Note: the PDK is modified. The flow below ran on ASAP7 with modified .lib files, in which the cells' delays, pin capacitances and power were randomly rescaled. The results are therefore not those of the original ASAP7. The other PDK files (.lef, .gds, wire RC) are unchanged.

<file path="src/rtl/i2c_txn_arbiter.sv">
// i2c_txn_arbiter: round-robin two-port I2C register-access sequencer for the byte-level SERDES driver
module i2c_txn_arbiter #(
  parameter int TIMEOUT_CYCLES = 200000
) (
  input  logic        clk_i,
  input  logic        reset_i,
  input  logic [1:0]  req_i,
  input  logic [1:0]  req_rw_i,
  input  logic [1:0]  req_len2_i,
  input  logic [13:0] req_dev_i,
  input  logic [15:0] req_reg_i,
  input  logic [31:0] req_wdata_i,
  output logic [1:0]  grant_o,
  output logic [1:0]  done_o,
  output logic        err_o,
  output logic [15:0] rdata_o,
  output logic        busy_o,
  output logic [2:0]  drv_cmd_o,
  output logic        drv_cmd_valid_o,
  output logic [7:0]  drv_tx_byte_o,
  input  logic        drv_done_i,
  input  logic [7:0]  drv_rx_byte_i,
  input  logic        drv_nack_i
);
  localparam logic [2:0] C_START   = 3'd1;
  localparam logic [2:0] C_WRITE   = 3'd2;
  localparam logic [2:0] C_RACK    = 3'd3;
  localparam logic [2:0] C_RNACK   = 3'd4;
  localparam logic [2:0] C_STOP    = 3'd5;
  localparam logic [2:0] C_RESTART = 3'd6;
  localparam logic [17:0] TMO = 18'(TIMEOUT_CYCLES);
  typedef enum logic [2:0] {IDLE, ISSUE, WAIT, ABORT, RESP} state_t;
  state_t      state_q;
  logic [2:0]  step_q;
  logic        rw_q, len2_q, err_f_q, last_q;
  logic [6:0]  dev_q;
  logic [7:0]  reg_q, tx_q, tx_d;
  logic [15:0] wd_q, rd_q, rdata_q;
  logic [17:0] cnt_q, cnt_d;
  logic [1:0]  grant_q, done_q;
  logic        err_q, busy_q, valid_q;
  logic [2:0]  cmd_q, cmd_d;
  logic        sel;
  // Port 1 wins when it is the only requester or when port 0 was served last.
  assign sel   = req_i[1] & (~req_i[0] | ~last_q);
  assign cnt_d = (cnt_q == TMO) ? cnt_q : cnt_q + 18'd1;
  assign grant_o         = grant_q;
  assign done_o          = done_q;
  assign err_o           = err_q;
  assign rdata_o         = rdata_q;
  assign busy_o          = busy_q;
  assign drv_cmd_o       = cmd_q;
  assign drv_cmd_valid_o = valid_q;
  assign drv_tx_byte_o   = tx_q;
  // Command and byte for the current step; steps past the end of a sequence map to STOP.
  always_comb begin
    cmd_d = C_STOP;
    tx_d  = 8'h00;
    case (step_q)
      3'd0: cmd_d = C_START;
      3'd1: begin cmd_d = C_WRITE; tx_d = {dev_q, 1'b0}; end
      3'd2: begin cmd_d = C_WRITE; tx_d = reg_q; end
      3'd3: if (rw_q) cmd_d = C_RESTART; else begin cmd_d = C_WRITE; tx_d = len2_q ? wd_q[15:8] : wd_q[7:0]; end
      3'd4: if (rw_q) begin cmd_d = C_WRITE; tx_d = {dev_q, 1'b1}; end else if (len2_q) begin cmd_d = C_WRITE; tx_d = wd_q[7:0]; end
      3'd5: if (rw_q) cmd_d = len2_q ? C_RACK : C_RNACK;
      3'd6: if (rw_q && len2_q) cmd_d = C_RNACK;
      default: ;
    endcase
  end
  // Transaction FSM: grant, issue one command per driver completion, abort with STOP on NACK or timeout.
  always_ff @(posedge clk_i) begin
    if (reset_i) begin
      state_q <= IDLE;
      step_q  <= 3'd0;
      rw_q    <= 1'b0;
      len2_q  <= 1'b0;
      err_f_q <= 1'b0;
      last_q  <= 1'b1;
      dev_q   <= 7'd0;
      reg_q   <= 8'd0;
      wd_q    <= 16'd0;
      rd_q    <= 16'd0;
      cnt_q   <= 18'd0;
      grant_q <= 2'b00;
      done_q  <= 2'b00;
      err_q   <= 1'b0;
      rdata_q <= 16'd0;
      busy_q  <= 1'b0;
      cmd_q   <= 3'd0;
      valid_q <= 1'b0;
      tx_q    <= 8'd0;
    end else begin
      valid_q <= 1'b0;
      done_q  <= 2'b00;
      case (state_q)
        IDLE: if (|req_i && done_q == 2'b00) begin
          grant_q <= sel ? 2'b10 : 2'b01;
          busy_q  <= 1'b1;
          rw_q    <= req_rw_i[sel];
          len2_q  <= req_len2_i[sel];
          dev_q   <= sel ? req_dev_i[13:7] : req_dev_i[6:0];
          reg_q   <= sel ? req_reg_i[15:8] : req_reg_i[7:0];
          wd_q    <= sel ? req_wdata_i[31:16] : req_wdata_i[15:0];
          step_q  <= 3'd0;
          err_f_q <= 1'b0;
          rd_q    <= 16'd0;
          state_q <= ISSUE;
        end
        ISSUE: begin
          cmd_q   <= cmd_d;
          tx_q    <= tx_d;
          valid_q <= 1'b1;
          cnt_q   <= 18'd0;
          state_q <= WAIT;
        end
        WAIT: if (drv_done_i && cmd_q == C_STOP) state_q <= RESP;
        else if ((drv_done_i && cmd_q == C_WRITE && drv_nack_i) || (!drv_done_i && cnt_q == TMO)) begin
          err_f_q <= 1'b1;
          cmd_q   <= C_STOP;
          tx_q    <= 8'h00;
          valid_q <= 1'b1;
          cnt_q   <= 18'd0;
          state_q <= ABORT;
        end else if (drv_done_i) begin
          if (cmd_q == C_RACK || cmd_q == C_RNACK) rd_q <= len2_q ? {rd_q[7:0], drv_rx_byte_i} : {8'h00, drv_rx_byte_i};
          step_q  <= step_q + 3'd1;
          state_q <= ISSUE;
        end else cnt_q <= cnt_d;
        ABORT: if (drv_done_i || cnt_q == TMO) state_q <= RESP; else cnt_q <= cnt_d;
        RESP: begin
          done_q  <= grant_q;
          err_q   <= err_f_q;
          if (rw_q) rdata_q <= rd_q;
          last_q  <= grant_q[1];
          grant_q <= 2'b00;
          busy_q  <= 1'b0;
          state_q <= IDLE;
        end
        default: state_q <= IDLE;
      endcase
    end
  end
endmodule

</file>
<file path="config.mk">
export PLATFORM = asap7
export DESIGN_NAME = i2c_txn_arbiter
export DESIGN_NICKNAME = d
export VERILOG_FILES = /design/src/rtl/i2c_txn_arbiter.sv
export SDC_FILE = /design/constraint.sdc
export NUM_CORES = 1
export LEC_CHECK = 0
export BC_NLDM_LIB_FILES = /design/modified/asap7sc7p5t_AO_RVT_FF_nldm_211120.lib /design/modified/asap7sc7p5t_INVBUF_RVT_FF_nldm_220122.lib /design/modified/asap7sc7p5t_OA_RVT_FF_nldm_211120.lib /design/modified/asap7sc7p5t_SIMPLE_RVT_FF_nldm_211120.lib /design/modified/asap7sc7p5t_SEQ_RVT_FF_nldm_220123.lib
export BUFFER_PORTS_ARGS = -buffer_cell BUFx2_ASAP7_75t_R
export CORE_UTILIZATION = 35
export CORNER = BC
export CTS_BUF_LIST = BUFx16f_ASAP7_75t_R
export DETAILED_ROUTE_END_ITERATION = 8
export HOLD_SLACK_MARGIN = 3.0
export PLACE_DENSITY_LB_ADDON = 0.3
export SLEW_MARGIN = 40
export SYNTH_ARGS = -nofsm -noshare
export SYNTH_HDL_FRONTEND = slang
export SYNTH_SLANG_ARGS = --single-unit
export TNS_END_PERCENT = 5
</file>
<file path="constraint.sdc">
# times in ps, capacitances in fF
create_clock -name clk_i -period 390 [get_ports clk_i]
set_clock_uncertainty 20 [all_clocks]
set_input_delay 78 -clock clk_i [delete_from_list [all_inputs] [get_ports clk_i]]
set_output_delay 78 -clock clk_i [all_outputs]
set_load 2 [all_outputs]
</file>
<file path="asap7_excerpts/config.mk">
# Some lines of asap7/config.mk
# The design's config.mk overrides what is set with ?=.
export DONT_USE_CELLS          = *x1p*_ASAP7* *xp*_ASAP7*
export DONT_USE_CELLS          += SDF* ICG*
export MIN_ROUTING_LAYER       ?= M2
export MIN_CLK_ROUTING_LAYER   ?= M4
export MAX_ROUTING_LAYER       ?= M7
</file>
<file path="asap7_excerpts/tech.lef">
# Some lines of asap7/lef/asap7_tech_1x_201209.lef
LAYER M2
  TYPE ROUTING ;
  DIRECTION HORIZONTAL ;
  WIDTH 0.018 ;
  PITCH 0.045 0.036 ;
END M2
LAYER M3
  TYPE ROUTING ;
  DIRECTION VERTICAL ;
  PITCH 0.036 ;
  WIDTH 0.018 ;
END M3
LAYER M4
  TYPE ROUTING ;
  DIRECTION HORIZONTAL ;
  PITCH 0.048 ;
  WIDTH 0.024 ;
END M4
LAYER M5
  TYPE ROUTING ;
  DIRECTION VERTICAL ;
  PITCH 0.048 ;
  WIDTH 0.024 ;
END M5
LAYER M6
  TYPE ROUTING ;
  DIRECTION HORIZONTAL ;
  PITCH 0.064 ;
  WIDTH 0.032 ;
END M6
LAYER M7
  TYPE ROUTING ;
  DIRECTION VERTICAL ;
  PITCH 0.064 ;
  WIDTH 0.032 ;
  TYPE ROUTING ;
  DIRECTION VERTICAL ;
END M7
# Some lines of asap7/lef/asap7sc7p5t_28_R_1x_220121a.lef
SITE asap7sc7p5t
  CLASS CORE ;
  SIZE 0.054 BY 0.270 ;
END asap7sc7p5t
</file>
<file path="asap7_excerpts/setRC.tcl">
# Some lines of asap7/setRC.tcl
# Resistance in kohm and capacitance in fF, per um of wire. Final timing uses extracted values instead.
set_layer_rc -layer M2 -resistance 4.62311E-02 -capacitance 1.84542E-01
set_layer_rc -layer M3 -resistance 3.63251E-02 -capacitance 1.53955E-01
set_layer_rc -layer M4 -resistance 2.03083E-02 -capacitance 1.89434E-01
set_layer_rc -layer M5 -resistance 1.93005E-02 -capacitance 1.71593E-01
set_layer_rc -layer M6 -resistance 1.18619E-02 -capacitance 1.76146E-01
set_layer_rc -layer M7 -resistance 1.25311E-02 -capacitance 1.47030E-01
set_wire_rc -signal -resistance 3.23151E-02 -capacitance 1.73323E-01
set_wire_rc -clock -resistance 5.13971E-02 -capacitance 1.44549E-01
</file>
<file path="asap7_excerpts/modified/cells.lib">
/* modified .lib (not the original values) */
/* An excerpt, not the whole library; the values are the modified ones that the flow read. It holds,
   for a selection of cell families, the type with the most total area after synthesis. It also
   covers part of the worst setup path after layout. Delay tables are given for some arcs of that
   path, cut to the rows and columns near its slews and loads. Of an arc's conditions, only those
   that set its delay on the path are kept. The other tables are samples, cut to their first index
   points. All files have the units and conditions of the first. Everything else is left out. */
/* /design/modified/asap7sc7p5t_AO_RVT_FF_nldm_211120.lib (modified) */
library (asap7sc7p5t_AO_RVT_FF_nldm_211120) {
  delay_model : table_lookup;
  capacitive_load_unit (1,ff);
  leakage_power_unit : "1pW";
  time_unit : "1ps";
  voltage_unit : "1V";
  nom_voltage : 0.77;
  lu_table_template (delay_template_7x7_x1) {
    variable_1 : input_net_transition;
    variable_2 : total_output_net_capacitance;
  }
  cell (AO21x1_ASAP7_75t_R) {
    area : 0.08748;
    leakage_power () {
      value : 69.7128;
    }
    pin (Y) {
      direction : output;
      function : "(A1 * A2) + (B)";
      max_capacitance : 46.08;
    }
    pin (A1) {
      direction : input;
      capacitance : 0.663409;
    }
    pin (A2) {
      direction : input;
      capacitance : 0.678565;
    }
    pin (B) {
      direction : input;
      capacitance : 0.678875;
    }
  }
  cell (AO21x2_ASAP7_75t_R) {
    area : 0.10206;
    pin (Y) {
      direction : output;
      function : "(A1 * A2) + (B)";
      max_capacitance : 92.16;
      timing () {
        related_pin : "A2";
        timing_sense : positive_unate;
        timing_type : combinational;
        cell_fall (delay_template_7x7_x1) {
          index_1 ("5, 10");
          index_2 ("1.44, 2.88");
          values ( \
            "14.3915, 16.5172", \
            "15.5327, 17.6591" \
          );
        }
      }
    }
    pin (A1) {
      direction : input;
      capacitance : 0.663009;
    }
    pin (A2) {
      direction : input;
      capacitance : 0.680047;
    }
    pin (B) {
      direction : input;
      capacitance : 0.680318;
    }
  }
  cell (AO32x1_ASAP7_75t_R) {
    area : 0.11664;
    pin (Y) {
      direction : output;
      function : "(A1 * A2 * A3) + (B1 * B2)";
      max_capacitance : 46.08;
      timing () {
        related_pin : "A3";
        timing_sense : positive_unate;
        timing_type : combinational;
        when : "(A1 * A2 * B1 * !B2)";
        cell_fall (delay_template_7x7_x1) {
          index_1 ("5, 10");
          index_2 ("0.72, 1.44");
          values ( \
            "18.755, 20.8795", \
            "19.7678, 21.897" \
          );
        }
      }
    }
    pin (A1) {
      direction : input;
      capacitance : 0.594848;
    }
    pin (A2) {
      direction : input;
      capacitance : 0.502619;
    }
    pin (A3) {
      direction : input;
      capacitance : 0.553669;
    }
    pin (B1) {
      direction : input;
      capacitance : 0.519923;
    }
    pin (B2) {
      direction : input;
      capacitance : 0.474105;
    }
  }
}
/* /design/modified/asap7sc7p5t_INVBUF_RVT_FF_nldm_220122.lib (modified) */
library (asap7sc7p5t_INVBUF_RVT_FF_nldm_211120) {
  lu_table_template (delay_template_7x7_x1) {
    variable_1 : input_net_transition;
    variable_2 : total_output_net_capacitance;
  }
  power_lut_template (power_template_7x7_x1) {
    variable_1 : input_transition_time;
    variable_2 : total_output_net_capacitance;
  }
  cell (BUFx2_ASAP7_75t_R) {
    area : 0.0729;
    leakage_power () {
      value : 73.9318;
    }
    pin (Y) {
      direction : output;
      function : "A";
      max_capacitance : 92.16;
      timing () {
        related_pin : "A";
        timing_sense : positive_unate;
        timing_type : combinational;
        cell_rise (delay_template_7x7_x1) {
          index_1 ("5, 10, 20");
          index_2 ("1.44, 2.88, 5.76");
          values ( \
            "9.88141, 11.6623, 14.8201", \
            "11.0687, 12.8451, 16.0048", \
            "13.1729, 14.9382, 18.0899" \
          );
        }
      }
      internal_power () {
        related_pin : "A";
        rise_power (power_template_7x7_x1) {
          index_1 ("5, 10, 20");
          index_2 ("1.44, 2.88");
          values ( \
            "0.268115, 0.280351", \
            "0.26009, 0.270744", \
            "0.253276, 0.260719" \
          );
        }
      }
    }
    pin (A) {
      direction : input;
      capacitance : 0.54819;
    }
  }
  cell (INVx1_ASAP7_75t_R) {
    area : 0.04374;
    leakage_power () {
      value : 26.4191;
    }
    pin (Y) {
      direction : output;
      function : "!A";
      max_capacitance : 46.08;
      timing () {
        related_pin : "A";
        timing_sense : negative_unate;
        timing_type : combinational;
        cell_rise (delay_template_7x7_x1) {
          index_1 ("5, 10");
          index_2 ("0.72, 1.44");
          values ( \
            "4.11845, 5.68443", \
            "5.29046, 7.01793" \
          );
        }
      }
    }
    pin (A) {
      direction : input;
      capacitance : 0.813622;
    }
  }
}
/* /design/modified/asap7sc7p5t_OA_RVT_FF_nldm_211120.lib (modified) */
library (asap7sc7p5t_OA_RVT_FF_nldm_211120) {
  lu_table_template (delay_template_7x7_x1) {
    variable_1 : input_net_transition;
    variable_2 : total_output_net_capacitance;
  }
  power_lut_template (power_template_7x7_x1) {
    variable_1 : input_transition_time;
    variable_2 : total_output_net_capacitance;
  }
  cell (OA211x2_ASAP7_75t_R) {
    area : 0.11664;
    leakage_power () {
      value : 116.462;
    }
    pin (Y) {
      direction : output;
      function : "(A1 * B * C) + (A2 * B * C)";
      max_capacitance : 92.16;
      timing () {
        related_pin : "A1";
        timing_sense : positive_unate;
        timing_type : combinational;
        cell_rise (delay_template_7x7_x1) {
          index_1 ("5, 10, 20");
          index_2 ("1.44, 2.88, 5.76");
          values ( \
            "19.9398, 22.9108, 27.8178", \
            "21.4021, 24.2745, 29.2051", \
            "24.2175, 27.1597, 32.0717" \
          );
        }
      }
      internal_power () {
        related_pin : "C";
        when : "(!A1 * A2 * B)";
        rise_power (power_template_7x7_x1) {
          index_1 ("5, 10");
          index_2 ("1.44, 2.88");
          values ( \
            "0.20559, 0.210965", \
            "0.203684, 0.208876" \
          );
        }
      }
    }
    pin (A1) {
      direction : input;
      capacitance : 0.416698;
    }
    pin (A2) {
      direction : input;
      capacitance : 0.439223;
    }
    pin (B) {
      direction : input;
      capacitance : 0.336503;
    }
    pin (C) {
      direction : input;
      capacitance : 0.344391;
    }
  }
}
/* /design/modified/asap7sc7p5t_SIMPLE_RVT_FF_nldm_211120.lib (modified) */
library (asap7sc7p5t_SIMPLE_RVT_FF_nldm_250407) {
  lu_table_template (delay_template_7x7) {
    variable_1 : input_net_transition;
    variable_2 : total_output_net_capacitance;
  }
  cell (AND2x2_ASAP7_75t_R) {
    area : 0.08748;
    cell_leakage_power : 109.667;
    leakage_power () {
      value : 109.667;
    }
    pin (Y) {
      direction : output;
      function : "(A * B)";
      max_capacitance : 92.16;
      timing () {
        related_pin : "A";
        timing_sense : positive_unate;
        timing_type : combinational;
        cell_rise (delay_template_7x7) {
          index_1 ("5, 10, 20");
          index_2 ("1.44, 2.88, 5.76");
          values ( \
            "12.021, 14.0794, 17.6301", \
            "12.8234, 14.8798, 18.4258", \
            "14.2554, 16.3227, 19.8792" \
          );
        }
      }
    }
    pin (A) {
      direction : input;
      capacitance : 0.452422;
    }
    pin (B) {
      direction : input;
      capacitance : 0.461609;
    }
  }
  cell (NAND2x1_ASAP7_75t_R) {
    area : 0.08748;
    cell_leakage_power : 63.5298;
    leakage_power () {
      value : 63.5298;
    }
    pin (Y) {
      direction : output;
      function : "(!A) + (!B)";
      max_capacitance : 46.08;
      timing () {
        related_pin : "A";
        timing_sense : negative_unate;
        timing_type : combinational;
        cell_rise (delay_template_7x7) {
          index_1 ("5, 10");
          index_2 ("0.72, 1.44");
          values ( \
            "6.2815, 7.90333", \
            "7.60912, 9.24064" \
          );
        }
      }
    }
    pin (A) {
      direction : input;
      capacitance : 0.927923;
    }
    pin (B) {
      direction : input;
      capacitance : 0.929273;
    }
  }
  cell (NOR2x1_ASAP7_75t_R) {
    area : 0.08748;
    cell_leakage_power : 55.5062;
    leakage_power () {
      value : 55.5062;
    }
    pin (Y) {
      direction : output;
      function : "(!A * !B)";
      max_capacitance : 46.08;
      timing () {
        related_pin : "A";
        timing_sense : negative_unate;
        timing_type : combinational;
        cell_rise (delay_template_7x7) {
          index_1 ("5, 10");
          index_2 ("0.72, 1.44");
          values ( \
            "6.38392, 8.16131", \
            "7.53061, 9.36473" \
          );
        }
      }
    }
    pin (A) {
      direction : input;
      capacitance : 0.871552;
    }
    pin (B) {
      direction : input;
      capacitance : 0.883352;
    }
  }
  cell (OR2x2_ASAP7_75t_R) {
    area : 0.08748;
    pin (Y) {
      direction : output;
      function : "(A) + (B)";
      max_capacitance : 92.16;
      timing () {
        related_pin : "B";
        timing_sense : positive_unate;
        timing_type : combinational;
        cell_fall (delay_template_7x7) {
          index_1 ("10, 20, 40, 80");
          index_2 ("1.44, 2.88");
          values ( \
            "20.5502, 23.3941", \
            "24.0641, 26.892", \
            "29.4127, 32.3438", \
            "36.7965, 39.8749" \
          );
        }
      }
    }
    pin (A) {
      direction : input;
      capacitance : 0.528189;
    }
    pin (B) {
      direction : input;
      capacitance : 0.526279;
    }
  }
  cell (OR3x1_ASAP7_75t_R) {
    area : 0.08748;
    cell_leakage_power : 62.6138;
    leakage_power () {
      value : 62.6138;
    }
    pin (Y) {
      direction : output;
      function : "(A) + (B) + (C)";
      max_capacitance : 46.08;
    }
    pin (A) {
      direction : input;
      capacitance : 0.601399;
    }
    pin (B) {
      direction : input;
      capacitance : 0.564132;
    }
    pin (C) {
      direction : input;
      capacitance : 0.594567;
    }
  }
  cell (OR4x1_ASAP7_75t_R) {
    area : 0.10206;
    pin (Y) {
      direction : output;
      function : "(A) + (B) + (C) + (D)";
      max_capacitance : 46.08;
      timing () {
        related_pin : "D";
        timing_sense : positive_unate;
        timing_type : combinational;
        cell_fall (delay_template_7x7) {
          index_1 ("20, 40, 80");
          index_2 ("5.76, 11.52");
          values ( \
            "50.196, 66.5904", \
            "53.1808, 69.594", \
            "57.5606, 74.2385" \
          );
        }
      }
    }
    pin (A) {
      direction : input;
      capacitance : 0.604376;
    }
    pin (B) {
      direction : input;
      capacitance : 0.564553;
    }
    pin (C) {
      direction : input;
      capacitance : 0.563347;
    }
    pin (D) {
      direction : input;
      capacitance : 0.580008;
    }
  }
  cell (OR5x1_ASAP7_75t_R) {
    area : 0.11664;
    pin (Y) {
      direction : output;
      function : "(A) + (B) + (C) + (D) + (E)";
      max_capacitance : 46.08;
      timing () {
        related_pin : "A";
        timing_sense : positive_unate;
        timing_type : combinational;
        cell_fall (delay_template_7x7) {
          index_1 ("40, 80");
          index_2 ("1.44, 2.88, 5.76, 11.52");
          values ( \
            "42.4134, 48.3987, 58.2543, 75.3966", \
            "51.0078, 57.0342, 67.0635, 84.5297" \
          );
        }
      }
      timing () {
        related_pin : "D";
        timing_sense : positive_unate;
        timing_type : combinational;
        cell_fall (delay_template_7x7) {
          index_1 ("20, 40, 80");
          index_2 ("2.88, 5.76");
          values ( \
            "48.6266, 58.4927", \
            "51.9295, 61.8046", \
            "56.6942, 66.8274" \
          );
        }
      }
    }
    pin (A) {
      direction : input;
      capacitance : 0.521953;
    }
    pin (B) {
      direction : input;
      capacitance : 0.48068;
    }
    pin (C) {
      direction : input;
      capacitance : 0.478836;
    }
    pin (D) {
      direction : input;
      capacitance : 0.47921;
    }
    pin (E) {
      direction : input;
      capacitance : 0.516717;
    }
  }
}
/* /design/modified/asap7sc7p5t_SEQ_RVT_FF_nldm_220123.lib (modified) */
library (asap7sc7p5t_SEQ_RVT_FF_nldm_220123) {
  lu_table_template (delay_template_7x7) {
    variable_1 : input_net_transition;
    variable_2 : total_output_net_capacitance;
  }
  power_lut_template (passive_power_template_7x1) {
    variable_1 : input_transition_time;
  }
  cell (DFFHQNx1_ASAP7_75t_R) {
    area : 0.2916;
    leakage_power () {
      value : 167.275;
    }
    pin (QN) {
      direction : output;
      function : "IQN";
      max_capacitance : 46.08;
      timing () {
        related_pin : "CLK";
        timing_sense : non_unate;
        timing_type : rising_edge;
        cell_fall (delay_template_7x7) {
          index_1 ("5, 10");
          index_2 ("1.44, 2.88, 5.76, 11.52");
          values ( \
            "44.0205, 51.1256, 62.0234, 80.1998", \
            "45.9, 53.0069, 63.9034, 82.0618" \
          );
        }
      }
    }
    pin (CLK) {
      direction : input;
      capacitance : 0.610752;
      internal_power () {
        when : "(!D * !QN)";
        fall_power (passive_power_template_7x1) {
          index_1 ("5, 10, 20");
          values ( \
            "0.532855, 0.528554, 0.524725" \
          );
        }
      }
    }
    pin (D) {
      direction : input;
      capacitance : 0.726979;
    }
    ff (IQN,IQNN) {
      clocked_on : "CLK";
      next_state : "!D";
    }
  }
}
</file>
# results with the modified .lib
== Cells and area after synthesis, for the excerpt's cell types ==
{| class="wikitable"
|+ Cells by type
! cell !! number !! area (µm²)
|-
| DFFHQNx1 || 109 || 31.784
|-
| OA211x2 || 64 || 7.465
|-
| BUFx2 || 99 || 7.217
|-
| AO21x1 || 73 || 6.386
|-
| NAND2x1 || 62 || 5.424
|-
| AND2x2 || 46 || 4.024
|-
| INVx1 || 64 || 2.799
|-
| NOR2x1 || 29 || 2.537
|-
| AO32x1 || 11 || 1.283
|-
| OR3x1 || 13 || 1.137
|-
| OR4x1 || 9 || 0.919
|-
| OR2x2 || 9 || 0.787
|-
| OR5x1 || 3 || 0.350
|-
| AO21x2 || 1 || 0.102
|-
| types not in the excerpt (15) || 100 || 11.883
|-
| total || 692 || 84.097
|}

== Worst setup path after layout, arc by arc ==
Loads are pin plus wire capacitance. Wire resistance can move a delay away from a plain table lookup.

* Kind: register to register
* Clock arrival at the launching flip-flop: 29.3 ps

{| class="wikitable"
|+ Arc by arc
! cell !! pins !! edge in and out !! wire delay to the input (ps) !! slew at the input (ps) !! load capacitance (fF) !! arc delay (ps)
|-
| DFFHQNx1 || CLK to QN || rise to fall || 0.0 || 9.6 || 4.39 || 58.4
|-
| OR5x1 || A to Y || fall to fall || 0.2 || 41.0 || 3.49 || 50.6
|-
| OR4x1 || D to Y || fall to fall || 0.2 || 30.9 || 8.09 || 57.3
|-
| OR5x1 || D to Y || fall to fall || 2.4 || 57.4 || 3.35 || 55.5
|-
| OR2x2 || B to Y || fall to fall || 0.3 || 30.4 || 0.63 || 25.2
|-
| AO32x1 || A3 to Y || fall to fall || 0.0 || 7.7 || 0.83 || 19.6
|-
| AO21x2 || A2 to Y || fall to fall || 0.1 || 8.8 || 0.91 || 14.4
|}

* Arrival time: 313.6 ps
* Required time: 393.9 ps
* Slack: 80.3 ps

# results with the modified .lib
==> flow_summary.toml <==
[logic_synthesis]
ys_seq_area_share_pct = 37.79
synth_cells = 692
synth_ff_type = "DFFHQNx1"
synth_nets = 772
async_flop_share_pct = 0
syn_avg_cell_area_um2 = 0.1215
syn_area_um2 = 84.10
ys_seq_elements = 109
ys_warn_count = 1
synth_cell_types = 29

[place]
port_buffers = 113
dp_hpwl_um = 1225
gp_congestion = 0.5574
place_inst = 826

[cts]
cts.path.max_buffers = 2
cts-resized-gates = 0
cts_tree = "done"
clkTransAtPathRegs_ps = 10
htree_levels = 3
cts-root-buf = "BUFx16f"
clk_latency_ps = 32
cts_setup_buffers = 0
clock-sinks = 109
numCtsBuffers = 9
cts_hold_buffers = 0

[sta]
setup_viol = 0
max_freq_mhz = 3229
period_needed_ps = 309.7
tightestPinTransition_ps = 100.4
rsz0062_at_grt = "no"
hold_viol = 0
drv_slew = 0
fin_crit_sh_pct = 79.41
slew_headroom_pct = 68.63
setup_tns_ps = 0

[layout]
fin_nets = 803
area_delta_synth_final_pct = 11.30
fin_cells = 842
drive_above_1_share_pct = 37.64
n_antenna_cell = 0

[setup_path]
required_ps = 394
rr_endpoint = "cnt_q[16]"
endpoint_kind = "register"
start_kind = "register"
crit_type = "register to register"
rr_startpoint = "cnt_q[0]"
worst-r2r-cell-count = 6
arrival_ps = 314
path_max_fanout = 11
reg2reg_slack_ps = 80

[min_path]
worstHoldPathCells = 1
hold_path_startpoint = "drv_tx_byte_o[0]"
min_to = "drv_tx_byte_o[0]"
hold_path.class = "register to register"

[floorplan]
io_pins = 114
dieHeight_um = 17.50
dieArea_um2 = 306.3
dieWidth_um = 17.50
start_util_pct = 35.38
core_um2 = 237.7
rows = 57

[run]
cap_violations = 0

[detailed_routing]
wl_um = 1667
first_iter_violations = 222
vias = 5831
ant_nets = 0
drtPass1Iterations = 4
drc = 0
wl_per_cell_um = 1.980
vias_per_cell = 6.925

[global_routing]
grt_pass1_wl_um = 2668
grt_overflow = 0
grt_use_total_pct = 6.704
grt_pass1_vias = 5416
grt_max_degree = 55

[pwr]
power_uw = 1063
power.density_nw_per_um2 = 11360
leakagePower_uw = 0.05950
peakVddDrop_mv = 3.947

[outcome]
status = "completed"
==> cell families after synthesis <==
kind of cell	synth area share, %
simple gates	24.03
buf+inv	11.91
flops	37.79
compound gates	26.27
==> worst max-delay path, cell delays in order (launching register included) <==
cell and delay (ps):
DFFHQNx1 58, OR5x1 51, OR4x1 57, OR5x1 56
OR2x2 25, AO32x1 20, AO21x2 14
==> registers in the layout, summed over array words and instances (netlist names), 7 cells and up <==
name and cells:
rd_q 16, wd_q 16, drv_tx_byte_o 8, cnt_q 18
rdata_o 16, dev_q 7, reg_q 8
==> final cells by class <==
class | count | area (um2)
flip-flops and latches | 109 | 31.78
multi-input cells | 420 | 42.30
clock buffers | 9 | 2.887
repair buffers | 119 | 8.821
inverters | 64 | 2.799
fillers | 1169 | 144.1
clock inverters | 7 | 1.691
well taps | 114 | 3.324
==> per-layer routing <==
layer	up-vias	wire (um)	GRT usage (%)
M5	0	61	2.390
M3	262	739	12.05
M6	0	0	0
M1	2414	-	-
M7	-	0	0
M4	56	147	2.476
M2	3099	719	16.13
==> worst max path at each step <==
stage	from	endpoint	slack, ps
finish	cnt_q[0]	cnt_q[16]	80
CTS	cnt_q[0]	cnt_q[16]	81
global route	cnt_q[0]	cnt_q[16]	72
global placement	cnt_q[0]	cnt_q[16]	85
floorplan	cnt_q[1]	cnt_q[16]	122
detailed placement	cnt_q[0]	cnt_q[16]	84
==> placed cells by master (no fill, tap or decap), drive strengths merged, types with 13 or more instances in the layout <==
master / count
AND3: 26
OAI21: 18
NAND2: 62
DFFHQN: 109
AND2: 46
OR3: 13
INV: 67
NOR2: 29
AND4: 15
BUF: 128
AO21: 74
OA211: 64
==> through the flow <==
stage | hold slack, ps | setup slack, ps | area (um2) | utilization (%)
2_1_floorplan | 20.98 | 122.0 | 84.10 | -
3_3_place_gp | 22.35 | 84.76 | 89.03 | 37.46
3_5_place_dp | 22.93 | 83.87 | 89.03 | 37.46
4_1_cts | 23.13 | 81.14 | 93.60 | 39.38
5_1_grt | 24.74 | 71.55 | 93.60 | 39.38
6_report | 22.97 | 80.31 | 93.60 | 39.38
==> where the power goes <==
group	leakage (uW)	switching, uW	total (uW)	internal (uW)
Combinational	0.0367	106	203	96.4
Sequential	0.0197	24.5	366	342
Clock	0.00312	220	494	274
Total	0.0595	351	1060	712
==> Yosys cell counts (4+ instances only) <==
library cell  number  area, um2
NAND2x1           62      5.424
DFFHQNx1         109      31.78
AO21x1            73      6.386
OAI22x1            6     0.8748
AND5x1             5     0.5832
AND4x1            15      1.531
NOR2x1            29      2.537
OR2x2              9     0.7873
OA21x2             8     0.8165
AND3x1            26      2.274
OAI21x1           18      2.100
AND2x2            46      4.024
AOI21x1            4     0.4666
OR3x1             13      1.137
OR4x1              9     0.9185
AO32x1            11      1.283
OA211x2           64      7.465
BUFx2             99      7.217
OA222x2            7      1.225
INVx1             64      2.799
No activity file was read; power rests on OpenSTA's default activity.
